**src/rtl/fetch_unit_if.sv**
```systemverilog
`default_nettype none
// ---------------------------------------------------------------------------
// fetch_unit_if : imem bus, redirect/stall control and decode-side outputs
// Revision 1.0
// ---------------------------------------------------------------------------
interface fetch_unit_if;
  logic        imem_req;
  logic [31:0] imem_addr;
  logic        imem_ready;
  logic [31:0] imem_rdata;
  logic        redirect;
  logic [31:0] redirect_pc;
  logic        stall;
  logic [31:0] inst;
  logic [31:0] inst_pc;
  logic        inst_valid;
  logic [6:0]  OpCode;
  logic [2:0]  Funct3;
  logic [6:0]  Funct7;
  logic        misalign_err;
  logic        bus_err;

  // master: the fetch unit itself
  modport master (
    output imem_req, imem_addr, inst, inst_pc, inst_valid,
           OpCode, Funct3, Funct7, misalign_err, bus_err,
    input  imem_ready, imem_rdata, redirect, redirect_pc, stall
  );

  // slave: instruction memory plus branch path and decode stage
  modport slave (
    input  imem_req, imem_addr, inst, inst_pc, inst_valid,
           OpCode, Funct3, Funct7, misalign_err, bus_err,
    output imem_ready, imem_rdata, redirect, redirect_pc, stall
  );
endinterface
`default_nettype wire

```
**src/rtl/fetch_unit.sv**
```systemverilog
`default_nettype none
// ---------------------------------------------------------------------------
// fetch_unit : RV32I fetch stage; PC, imem handshake, redirect, error flags
// Revision 1.0
// ---------------------------------------------------------------------------
module fetch_unit #(
  parameter logic [31:0] RESET_PC = 32'h0000_0000,
  parameter int          TIMEOUT  = 16
) (
  input  wire logic   clk,
  input  wire logic   rst_n,
  fetch_unit_if.master bus
);

  typedef enum logic [1:0] {
    S_FETCH  = 2'd0,
    S_ISSUED = 2'd1,
    S_ERROR  = 2'd2
  } state_t;

  localparam logic [31:0] C_NOP     = 32'h0000_0013;
  localparam logic [7:0]  C_TIMEOUT = 8'(TIMEOUT);

  state_t      state_q, state_d;
  logic [31:0] pc_q, pc_d;
  logic [31:0] inst_q, inst_d;
  logic [31:0] inst_pc_q, inst_pc_d;
  logic        inst_valid_q, inst_valid_d;
  logic        misalign_q, misalign_d;
  logic        bus_err_q, bus_err_d;
  logic [7:0]  cnt_q, cnt_d;

  always_ff @(posedge clk or negedge rst_n) begin
    if (!rst_n) begin
      state_q      <= S_FETCH;
      pc_q         <= RESET_PC;
      inst_q       <= C_NOP;
      inst_pc_q    <= RESET_PC;
      inst_valid_q <= 1'b0;
      misalign_q   <= 1'b0;
      bus_err_q    <= 1'b0;
      cnt_q        <= 8'd0;
    end else begin
      state_q      <= state_d;
      pc_q         <= pc_d;
      inst_q       <= inst_d;
      inst_pc_q    <= inst_pc_d;
      inst_valid_q <= inst_valid_d;
      misalign_q   <= misalign_d;
      bus_err_q    <= bus_err_d;
      cnt_q        <= cnt_d;
    end
  end

  always_comb begin
    state_d      = state_q;
    pc_d         = pc_q;
    inst_d       = inst_q;
    inst_pc_d    = inst_pc_q;
    inst_valid_d = inst_valid_q;
    misalign_d   = misalign_q;
    bus_err_d    = bus_err_q;
    cnt_d        = cnt_q;

    // ERROR ignores redirects; elsewhere a redirect overrides handshake and stall
    if (state_q != S_ERROR && bus.redirect) begin
      inst_valid_d = 1'b0;
      cnt_d        = 8'd0;
      if (bus.redirect_pc[1:0] == 2'b00) begin
        pc_d    = bus.redirect_pc;
        state_d = S_FETCH;
      end else begin
        misalign_d = 1'b1;
        state_d    = S_ERROR;
      end
    end else begin
      case (state_q)
        S_FETCH: begin
          if (bus.imem_ready) begin
            inst_d       = bus.imem_rdata;
            inst_pc_d    = pc_q;
            inst_valid_d = 1'b1;
            pc_d         = pc_q + 32'd4;
            cnt_d        = 8'd0;
            state_d      = S_ISSUED;
          end else begin
            cnt_d = cnt_q + 8'd1;
            if (cnt_d >= C_TIMEOUT) begin
              bus_err_d = 1'b1;
              state_d   = S_ERROR;
            end
          end
        end
        S_ISSUED: begin
          if (!bus.stall) begin
            inst_valid_d = 1'b0;
            state_d      = S_FETCH;
          end
        end
        default: begin
          inst_valid_d = 1'b0;
        end
      endcase
    end
  end

  // Request is gated by reset so it drops the instant rst_n asserts
  assign bus.imem_req     = (state_q == S_FETCH) && rst_n;
  assign bus.imem_addr    = pc_q;
  assign bus.inst         = inst_q;
  assign bus.inst_pc      = inst_pc_q;
  assign bus.inst_valid   = inst_valid_q;
  assign bus.OpCode       = inst_q[6:0];
  assign bus.Funct3       = inst_q[14:12];
  assign bus.Funct7       = inst_q[31:25];
  assign bus.misalign_err = misalign_q;
  assign bus.bus_err      = bus_err_q;

endmodule
`default_nettype wire
```
**src/flat_wrapper.sv**
```systemverilog
// flat-port wrapper written by rule: the top's interface ports become plain ports
module fetch_unit_flat 
#(
  parameter logic [31:0] RESET_PC = 32'h0000_0000,
  parameter int          TIMEOUT  = 16
)
  (clk, rst_n, bus_imem_req, bus_imem_addr, bus_inst, bus_inst_pc, bus_inst_valid, bus_OpCode, bus_Funct3, bus_Funct7, bus_misalign_err, bus_bus_err, bus_imem_ready, bus_imem_rdata, bus_redirect, bus_redirect_pc, bus_stall);
  fetch_unit_if bus_i ();
  input  wire logic clk;
  input  wire logic rst_n;
  output wire logic [$bits(bus_i.imem_req)-1:0] bus_imem_req;
  output wire logic [$bits(bus_i.imem_addr)-1:0] bus_imem_addr;
  output wire logic [$bits(bus_i.inst)-1:0] bus_inst;
  output wire logic [$bits(bus_i.inst_pc)-1:0] bus_inst_pc;
  output wire logic [$bits(bus_i.inst_valid)-1:0] bus_inst_valid;
  output wire logic [$bits(bus_i.OpCode)-1:0] bus_OpCode;
  output wire logic [$bits(bus_i.Funct3)-1:0] bus_Funct3;
  output wire logic [$bits(bus_i.Funct7)-1:0] bus_Funct7;
  output wire logic [$bits(bus_i.misalign_err)-1:0] bus_misalign_err;
  output wire logic [$bits(bus_i.bus_err)-1:0] bus_bus_err;
  input wire logic [$bits(bus_i.imem_ready)-1:0] bus_imem_ready;
  input wire logic [$bits(bus_i.imem_rdata)-1:0] bus_imem_rdata;
  input wire logic [$bits(bus_i.redirect)-1:0] bus_redirect;
  input wire logic [$bits(bus_i.redirect_pc)-1:0] bus_redirect_pc;
  input wire logic [$bits(bus_i.stall)-1:0] bus_stall;
  assign bus_imem_req = bus_i.imem_req;
  assign bus_imem_addr = bus_i.imem_addr;
  assign bus_inst = bus_i.inst;
  assign bus_inst_pc = bus_i.inst_pc;
  assign bus_inst_valid = bus_i.inst_valid;
  assign bus_OpCode = bus_i.OpCode;
  assign bus_Funct3 = bus_i.Funct3;
  assign bus_Funct7 = bus_i.Funct7;
  assign bus_misalign_err = bus_i.misalign_err;
  assign bus_bus_err = bus_i.bus_err;
  assign bus_i.imem_ready = bus_imem_ready;
  assign bus_i.imem_rdata = bus_imem_rdata;
  assign bus_i.redirect = bus_redirect;
  assign bus_i.redirect_pc = bus_redirect_pc;
  assign bus_i.stall = bus_stall;
  fetch_unit #(.RESET_PC(RESET_PC), .TIMEOUT(TIMEOUT)) u_core (.clk(clk), .rst_n(rst_n), .bus(bus_i));
endmodule
```
**config.mk**
```make
export PLATFORM = asap7
export DESIGN_NAME = fetch_unit_flat
export DESIGN_NICKNAME = d
export VERILOG_FILES = /design/src/rtl/fetch_unit_if.sv /design/src/rtl/fetch_unit.sv /design/src/flat_wrapper.sv
export SDC_FILE = /design/constraint.sdc
export NUM_CORES = 1
export LEC_CHECK = 0
export BUFFER_PORTS_ARGS = -buffer_cell BUFx2_ASAP7_75t_R
export CORE_MARGIN = 1.2
export CORE_UTILIZATION = 30
export CORNER = WC
export CTS_BUF_LIST = BUFx4_ASAP7_75t_R
export DETAILED_ROUTE_END_ITERATION = 10
export SLEW_MARGIN = 20
export SYNTH_ARGS = -nofsm -noshare
export SYNTH_HDL_FRONTEND = slang
export SYNTH_SLANG_ARGS = --single-unit
```
**constraint.sdc**
```tcl
# times in ps, capacitances in fF
create_clock -name clk -period 510 [get_ports clk]
set_input_delay 0 -clock clk [delete_from_list [all_inputs] [get_ports clk]]
set_output_delay 0 -clock clk [all_outputs]
set_load 0.5 [all_outputs]
```
==> run_results.csv, run 1 <==
group,metric,value,unit
final_layout,area.growth.synth_to_final,41.9,%
route,dr.first_iter.drc_count,157,
synthesis,synth-seq-cells,109,
setup_path,worst_path_max_delay_cell,"DFFASRHQNx1",
synthesis,ys_seq_area_share,49.5,%
timing,slew_viol_final,0,
clocking,cts_tree,"built",
power,pwr-share-clk,9.6,%
setup_path,cp-start-kind,"flip-flop",
setup_path,path_buf_inv,1,
timing,fin_skew,8.19,ps
power,comb_power_share,53.8,%
run_status,status,"completed",
route,drcViolationCount,0,
floorplanning,start_util,30.5,%
place,post-dp-hpwl,1.62,mm
final_layout,stdcell_count,1196,
synthesis,synthMostInstantiatedCell,"INVx1",
setup_path,worstPathRequired,583,ps
setup_path,critical_path.cell_chain,"OR4x2 -> OR5x1 -> OR4x1 -> OR3x1 -> AOI22x1 -> BUFx2",
power,sequentialPowerShare,36.6,%
place,place.gp.congestion,0.549,
floorplanning,die_w,19.1,µm
grt,grt_pass1_vias,6740,
timing,final-hold-violation-count,0,
synthesis,async_flop_share,100,%
floorplanning,rows,61,
synthesis,synthTopCellsByCount,"INVx1 (110), DFFASRHQNx1 (109), AO21x1 (68), OR3x1 (57), BUFx2 (50)",
power,switching_share,36.3,%
flow_run,max-cap-violations,0,
timing,min_period_over_period,95.9,%
synthesis,synth_largest_area_cell,"DFFASRHQNx1",
power,power_density,8230,nW/µm²
final_layout,diodes,0,
setup_path,crit_type,"flip-flop to flip-flop",
grt,grt_usage,7.63,%
worst_hold_path,hold_class,"input port to asynchronous set/reset pin",
timing,grt_setup_unrepaired,"false",
clocking,insertion_delay,99,ps
floorplanning,die_y,19.1,µm
synthesis,postSynthCellCount,609,
clocking,cts_max_path_buffers,2,
synthesis,synth.area.top_cells,"DFFASRHQNx1 (50%), AO21x1 (7.1%), OR3x1 (6.0%)",
route,ant_nets,0,
setup_path,slowest_delay,107,ps
synthesis,synth_ff_type,"DFFASRHQNx1",
route,viasPerCell,6.23,
place,dp_cells,998,
clocking,h-tree-depth,3,
clocking,cts.reportedPaths.clkPinSlew,46,ps
clocking,clock_sinks,109,
timing,fin_crit,489,ps
synthesis,synth_area_per_cell,0.137,µm²
synthesis,syn_area,83.4,µm²
grt,grt_max_degree,56,
power,leakage,1.19,µW
floorplanning,dieArea,364,µm²
final_layout,drive_gt1_share,48.8,%
synthesis,yosysUniqueCellTypes,31,
synthesis,yosys_warnings,1,
setup_path,path_delay_family,"simple AND/OR/NAND/NOR gates",
clocking,clockRootBuffer,"BUFx4",
final_layout,nets,1140,
route,avgRoutedWirePerCell,1.94,µm
timing,fmax,2.04,GHz
grt,grt_pass1_wl,3.55,mm
route,vias,7450,
synthesis,synth_top_area_share,49.5,%
place,io_buffers,185,
timing,finalSetupTns,0,ps
floorplanning,io_pins,186,
power,vdd_ir_drop_max,0.00329,V
clocking,numCtsBuffers,9,
setup_path,worstSetupEndpointType,"flip-flop",
grt,grt_overflow,0,
route,drt_wl_total,2.32,mm
route,dr.pass1.iters,3,
power,power.switching,354,µW
power,internal_power,620,µW
setup_path,cp_max_fo,7,
timing,setup_violations,0,
timing,relSlewSlack,40.7,%
floorplanning,core-area,274,µm²
timing,tightest_slew,190,ps
final_layout,fillers,1445,
setup_path,cp.arrival,562,ps
-- tightest hold or removal path, delay by kind of cell --
kind,cells,cell delay (ps)
buffers and inverters,5,151
-- through the flow --
step / hold slack [ps] / instance area (µm²) / util, % / setup WS (ps) / power, µW
after floorplan: -42.8 / 88.2 / - / 34.2 / 697
after global placement: 38.5 / 104 / 37.8 / 38.6 / 856
after detailed placement: 36.5 / 104 / 37.8 / 37.0 / 858
after CTS: 0.127 / 118 / 42.9 / 7.58 / 981
after global routing: -1.13 / 118 / 43.2 / 6.95 / 1020
final: 1.87 / 118 / 43.2 / 20.8 / 975
-- cell type report --
class	count	area, µm²	area share [%]
tap	122	3.56	3.00
inverter	110	4.81	4.06
multi-input combinational	332	32.9	27.8
clock inverter	3	0.190	0.160
sequential	109	41.3	34.9
tie	109	4.77	4.03
timing repair buffer	400	29.7	25.1
clock buffer	11	1.12	0.948
-- layout by cell type, fill, tap and decap left out, drive strengths merged --
master / n
AND2: 41
AND3: 10
AND4: 3
AO21: 68
AO22: 12
AO221: 1
AO32: 3
AOI21: 5
AOI22: 11
BUF: 411
DFFASRHQN: 109
INV: 113
NAND2: 7
NOR2: 6
OA21: 46
OA211: 4
OAI21: 22
OAI22: 4
OR2: 10
OR3: 57
OR4: 12
OR5: 9
TIEHI: 109
XOR2: 1
-- flip-flops by register name, summed over array words and instances, names as in the netlist --
name                     cells
u_core.bus.bus_err           1
u_core.bus.imem_addr        32
u_core.bus.inst             32
u_core.bus.inst_pc          32
u_core.bus.inst_valid        1
u_core.bus.misalign_err      1
u_core.cnt_q                 8
u_core.state_q               2
-- logic make-up after synthesis --
logic type      count (synthesis)  synth area share (%)
other cells                     1                0.0524
simple gates                  155                  17.0
xor+xnor                        1                 0.192
buf+inv                       167                  11.0
compound gates                176                  22.2
flops                         109                  49.5
-- path summary, 6_finish.rpt --
check | cells after the start | from | slack (ps) | end
worst max-delay path | 6 | u_core.bus.imem_addr[4] | 21 | u_core.bus.imem_addr[29]
worst min-delay path | 5 | rst_n | 2 | u_core.cnt_q[7]
worst max register to register | 6 | u_core.bus.imem_addr[4] | 21 | u_core.bus.imem_addr[29]
max in group asynchronous | 5 | rst_n | 410 | u_core.bus.inst[4]
worst min register to register | 1 | u_core.bus.imem_addr[9] | 87 | u_core.bus.imem_addr[9]
min in group clk | 6 | bus_redirect_pc[9] | 2 | u_core.bus.imem_addr[9]
-- metal layers --
metal,vias up,GRT usage [%],routed length (µm)
M1,2814,-,-
M2,4100,19.1,968
M3,452,14.3,1060
M4,84,2.04,211
M5,0,2.12,77
M6,0,0,0
M7,-,0,0
-- timing repair --
item,4_1_cts,5_1_grt
setup buffers,0,2
endpoints found under the hold margin,124,9
endpoints found under the setup margin,0,1
hold buffers,173,9
-- power groups by stage --
stage          Clock [µW]  Sequential, µW  Combinational [µW]
3_5_place_dp            0             362                 496
3_3_place_gp            0             362                 494
2_1_floorplan           0             365                 332
6_report             94.0             356                 525
4_1_cts              97.6             356                 527
5_1_grt               103             361                 558
Power figures use the tool's default switching activity.
==> run 2: changes to the inputs <==
--- a/config.mk
+++ b/config.mk
@@ -11,7 +11,7 @@
 export CORNER = WC
 export CTS_BUF_LIST = BUFx4_ASAP7_75t_R
 export DETAILED_ROUTE_END_ITERATION = 10
-export SLEW_MARGIN = 20
+export SLEW_MARGIN = 30
 export SYNTH_ARGS = -nofsm -noshare
 export SYNTH_HDL_FRONTEND = slang
 export SYNTH_SLANG_ARGS = --single-unit
==> constraint.sdc (replaced) <==
# times in ps, capacitances in fF
create_clock -name clk -period 460 [get_ports clk]
set_input_delay 0 -clock clk [delete_from_list [all_inputs] [get_ports clk]]
set_output_delay 0 -clock clk [all_outputs]
set_load 0.5 [all_outputs]
==> run_results.csv, run 2 (synthesis results as in run 1) <==
group,metric,value,unit
run_status,status,"completed",
route,dr.first_iter.drc_count,128,
route,routed.top_layer,"M5",
place,io_buffers,185,
final_layout,area.growth.synth_to_final,46.2,%
clocking,numCtsBuffers,9,
setup_path,worstSetupEndpointType,"flip-flop",
clocking,h-tree-depth,3,
setup_path,worstPathRequired,534,ps
setup_path,path_delay_family,"simple AND/OR/NAND/NOR gates",
worst_hold_path,hold_class,"input port to flip-flop",
grt,grt_pass1_vias,6955,
final_layout,register_area,41.3,µm²
timing,min_period_over_period,98.4,%
power,leakage,1.25,µW
floorplanning,dieArea,364,µm²
final_layout,multi_input_area,33.1,µm²
route,dr_wl_m3,1.14,mm
setup_path,r2r-start,"u_core.bus.imem_addr[12]",
timing,final-hold-violation-count,0,
floorplanning,die_y,19.1,µm
floorplanning,die_w,19.1,µm
clocking,clockRootBuffer,"BUFx4",
route,routed-wl-m4,230,µm
timing,fmax,2.21,GHz
timing,slew_viol_final,0,
setup_path,crit_type,"flip-flop to flip-flop",
floorplanning,core-area,274,µm²
place,place_area,105,µm²
setup_path,cp_max_fo,3,
setup_path,path_buf_inv,1,
route,ant_nets,0,
timing,fin_skew,8.72,ps
route,dr.pass1.iters,4,
grt,grt_usage,7.76,%
clocking,cts.reportedPaths.clkPinSlew,48,ps
floorplanning,io_pins,186,
power,vdd_ir_drop_max,0.00378,V
setup_path,cp.arrival,526,ps
setup_path,worst_path_max_delay_cell,"DFFASRHQNx1",
timing,setup_slack,7.22,ps
route,drcViolationCount,0,
final_layout,fin_area,122,µm²
clocking,cts_tree,"built",
setup_path,reg2reg_slack,7,ps
clocking,insertion_delay,100,ps
clocking,clock_sinks,109,
route,drt_wl_total,2.41,mm
setup_path,cp-start-kind,"flip-flop",
timing,holdWs,2.55,ps
timing,fin_crit,453,ps
timing,tightest_slew,188,ps
route,vias,7728,
route,wl_m2,954,µm
timing,grt_setup_unrepaired,"true",
worst_hold_path,hold_end,"u_core.bus.imem_addr[30]",
setup_path,r2r_cells,6,
final_layout,final_common_cell,"BUFx2",
timing,relSlewSlack,41.2,%
final_layout,layout_common_cells,"BUFx2 (418), INVx1 (109), DFFASRHQNx1 (109), TIEHIx1 (109), AO21x1 (67)",
setup_path,path_common_cell,"OR5x1",
final_layout,diodes,0,
place,preCtsSetupSlack,7.38,ps
flow_run,max-cap-violations,0,
place,place.gp.congestion,0.562,
grt,grt_max_degree,47,
setup_path,critical_path.cell_chain,"OR4x2 -> OR5x1 -> BUFx3 -> OR5x1 -> OAI21x1 -> AO22x2",
floorplanning,rows,61,
route,viasPerCell,6.24,
place,dp_cells,1021,
setup_path,timing.rr.end,"u_core.bus.imem_addr[31]",
timing,setup_violations,0,
grt,grt_overflow,0,
power,power_density,9100,nW/µm²
route,avgRoutedWirePerCell,1.95,µm
clocking,cts_max_path_buffers,2,
worst_hold_path,whs_path_depth,6,
setup_path,slowest_delay,102,ps
final_layout,stdcell_count,1238,
place,post-dp-hpwl,1.68,mm
grt,grt_pass1_wl,3.63,mm
final_layout,fillers,1419,
final_layout,drive_gt1_share,50.7,%
worst_hold_path,min_from,"bus_redirect_pc[30]",
final_layout,nets,1180,
floorplanning,start_util,30.5,%
## run 2: changes by cell type in the layout (fill, tap and decap cells not counted)
cell	previous run	this run
BUFx2	388	418
BUFx6f	4	10
BUFx3	4	8
BUFx5	3	1
INVx2	2	4
INVx4	0	2
INVx1	110	109
INVx3	1	0
OA21x2	46	47
OAI22x1	4	5
## run 2: how the worst max path moves through the flow
| stage | from | to | cells past startpoint |
|---|---|---|---|
| finish | u_core.bus.imem_addr[12] | u_core.bus.imem_addr[31] | 6 |
| global route | u_core.bus.imem_addr[12] | u_core.bus.imem_addr[31] | 6 |
| CTS | u_core.bus.imem_addr[5] | u_core.bus.imem_addr[31] | 6 |
| detailed placement | u_core.bus.imem_addr[12] | u_core.bus.imem_addr[31] | 6 |
| global placement | u_core.bus.imem_addr[12] | u_core.bus.imem_addr[31] | 6 |
| floorplan | u_core.bus.imem_addr[2] | u_core.bus.imem_addr[29] | 5 |
## run 2: power breakdown
| group | switching [µW] | total (µW) | internal, µW |
|---|---|---|---|
| Sequential | 39.5 | 390 | 350 |
| Clock | 72.6 | 110 | 36.9 |
| Combinational | 292 | 611 | 317 |
| Total | 404 | 1110 | 705 |
## run 2: worst register-to-register path, stage by stage, from the launching register on
cell and delay (ps):
DFFASRHQNx1 102, OR4x2 79, OR5x1 85, BUFx3 37
OR5x1 74, OAI21x1 15, AO22x2 34
## run 2: final cells by class
class / instances / area share [%]
Sequential cell: 109 / 33.9
Multi-Input combinational cell: 334 / 27.2
Timing Repair Buffer: 438 / 27.0
Inverter: 110 / 3.96
Tie cell: 109 / 3.91
Tap cell: 122 / 2.92
Clock buffer: 11 / 0.920
Clock inverter: 5 / 0.287
## run 2: stage by stage
stage	setup TNS (ps)	total power [µW]	utilization, %
final	0	1110	44.5
after global routing	-4.02	1160	44.5
after CTS	0	1110	43.9
after detailed placement	0	972	38.5
after global placement	0	970	38.5
after floorplan	-21.5	772	-
## run 2: what timing repair did
| action | in CTS | in global routing |
|---|---|---|
| setup buffers | 1 | 11 |
| gates cloned | 0 | 2 |
| pin swaps | 1 | 8 |
| hold endpoints to repair | 115 | 9 |
| hold buffers | 180 | 7 |
| setup endpoints to repair | 1 | 14 |
## run 2: metal layers
| layer | global-route usage, % | up-vias |
|---|---|---|
| M1 | - | 2901 |
| M2 | 18.3 | 4250 |
| M3 | 15.6 | 485 |
| M4 | 2.12 | 92 |
| M5 | 1.98 | 0 |
| M6 | 0 | 0 |
| M7 | 0 | - |
==> run 3: changes to the inputs <==
--- a/config.mk
+++ b/config.mk
@@ -6,6 +6,7 @@
 export NUM_CORES = 1
 export LEC_CHECK = 0
 export BUFFER_PORTS_ARGS = -buffer_cell BUFx2_ASAP7_75t_R
+export CORE_ASPECT_RATIO = 0.7
 export CORE_MARGIN = 1.2
 export CORE_UTILIZATION = 30
 export CORNER = WC
==> run_results.csv, run 3 (synthesis results as in run 1) <==
group,metric,value,unit
setup_path,worstSetupEndpointType,"flip-flop",
clocking,cts.reportedPaths.clkPinSlew,51,ps
setup_path,worst_path_max_delay_cell,"DFFASRHQNx1",
timing,setup_violations,1,
route,drt_wl_total,2.39,mm
power,finalPower,1120,µW
final_layout,fin_area,122,µm²
route,routed-wl-m4,267,µm
place,place_area,105,µm²
setup_path,slowest_delay,105,ps
floorplanning,io_pins,186,
run_status,violations,"setup timing",
final_layout,register_area,41.3,µm²
grt,grt_max_degree,56,
clocking,h-tree-depth,3,
floorplanning,start_util,30.5,%
final_layout,layout_common_cells,"BUFx2 (432), INVx1 (110), DFFASRHQNx1 (109), TIEHIx1 (109), AO21x1 (67)",
route,drcViolationCount,0,
final_layout,nets,1189,
setup_path,crit_type,"flip-flop to flip-flop",
timing,grt_setup_unrepaired,"true",
setup_path,worstPathRequired,533,ps
timing,tightest_slew,185,ps
place,io_buffers,185,
route,ant_nets,0,
setup_path,path_delay_family,"simple AND/OR/NAND/NOR gates",
timing,relSlewSlack,42.1,%
place,post-dp-hpwl,1.70,mm
timing,slew_viol_final,0,
setup_path,path_buf_inv,1,
setup_path,cp.arrival,536,ps
place,place.gp.congestion,0.551,
route,wl_m2,1.00,mm
final_layout,fillers,1397,
final_layout,diodes,0,
route,avgRoutedWirePerCell,1.95,µm
floorplanning,dieArea,365,µm²
clocking,clockRootBuffer,"BUFx4",
grt,grt_usage,7.89,%
worst_hold_path,hold_class,"input port to flip-flop",
clocking,insertion_delay,102,ps
clocking,cts_max_path_buffers,2,
grt,grt_pass1_vias,7048,
clocking,numCtsBuffers,9,
route,dr.first_iter.drc_count,177,
timing,final-hold-violation-count,0,
floorplanning,core-area,274,µm²
power,power_density,9180,nW/µm²
power,leakage,1.28,µW
route,vias,7779,
final_layout,drive_gt1_share,51.1,%
timing,fin_crit,463,ps
floorplanning,die_w,22.3,µm
flow_run,max-cap-violations,0,
place,dp_cells,1001,
route,viasPerCell,6.34,
final_layout,multi_input_area,32.9,µm²
power,vdd_ir_drop_max,0.00214,V
grt,grt_pass1_wl,3.70,mm
clocking,clock_sinks,109,
route,dr.pass1.iters,3,
clocking,cts_tree,"built",
final_layout,final_common_cell,"BUFx2",
timing,fin_skew,8.94,ps
final_layout,area.growth.synth_to_final,46.2,%
timing,setup_slack,-3.24,ps
route,dr_wl_m3,1.02,mm
floorplanning,die_y,16.4,µm
setup_path,cp-start-kind,"flip-flop",
floorplanning,rows,51,
setup_path,cp_max_fo,3,
final_layout,stdcell_count,1227,
grt,grt_overflow,0,
run_status,status,"complete, but fails checks",
setup_path,critical_path.cell_chain,"OR4x2 -> OR5x1 -> OR4x1 -> BUFx6f -> OAI22x1 -> AO22x2",
timing,min_period_over_period,101,%
timing,fmax,2.16,GHz
[run 3: worst paths after layout]
path                                          start                        to  slack, ps  cells past startpoint
setup / recovery           u_core.bus.imem_addr[12]  u_core.bus.imem_addr[28]         -3                      6
hold / removal                   bus_redirect_pc[1]         u_core.state_q[1]          4                      4
setup reg to reg           u_core.bus.imem_addr[12]  u_core.bus.imem_addr[28]         -3                      6
hold reg to reg            u_core.bus.imem_addr[27]  u_core.bus.imem_addr[27]         95                      1
max in group asynchronous                     rst_n        u_core.bus.inst[0]        314                      6
min in group asynchronous                     rst_n    u_core.bus.inst_pc[30]         20                      6
[run 3: layer usage]
layer / vias up / global-route usage [%] / share of wire (%)
M6: 0 / 0 / 0
M3: 518 / 14.1 / 43
M7: - / 0 / 0
M1: 2914 / - / -
M5: 0 / 1.87 / 3.8
M2: 4247 / 19.8 / 42
M4: 100 / 3.05 / 11
[run 3: repair_timing]
action,in CTS,in global routing
setup endpoints to repair,2,41
endpoints found under the hold margin,127,4
pin swaps,2,7
setup buffers,0,12
hold buffers,196,2
[run 3: area by class of cell]
class,instances,share of cell area (%)
Inverter,110,3.94
Clock buffer,9,0.753
Tap cell,102,2.44
Tie cell,109,3.91
Sequential cell,109,33.9
Timing Repair Buffer,449,27.7
Multi-Input combinational cell,332,27.0
Clock inverter,7,0.418
[run 3: stage by stage]
step / worst slack, ps / hold slack, ps / utilization [%] / TNS, ps
2_1_floorplan: -15.6 / -42.8 / - / -21.5
3_3_place_gp: 9.22 / 37.2 / 38.4 / 0
3_5_place_dp: 8.66 / 35.4 / 38.4 / 0
4_1_cts: 1.48 / 0.461 / 44.1 / 0
5_1_grt: -5.84 / 0.708 / 44.6 / -8.51
6_report: -3.24 / 4.22 / 44.6 / -3.24
[run 3: power by group]
part / switching [µW] / total [µW] / internal (µW)
combinational: 297 / 625 / 327
clock: 73.6 / 106 / 32.7
sequential: 38.7 / 389 / 350
[run 3: worst min-delay path, delay by kind of cell]
kind,cells,cell delay [ps]
AND/OR/NAND/NOR,1,43
buffers and inverters,2,51
AO/OA/AOI/OAI,1,38
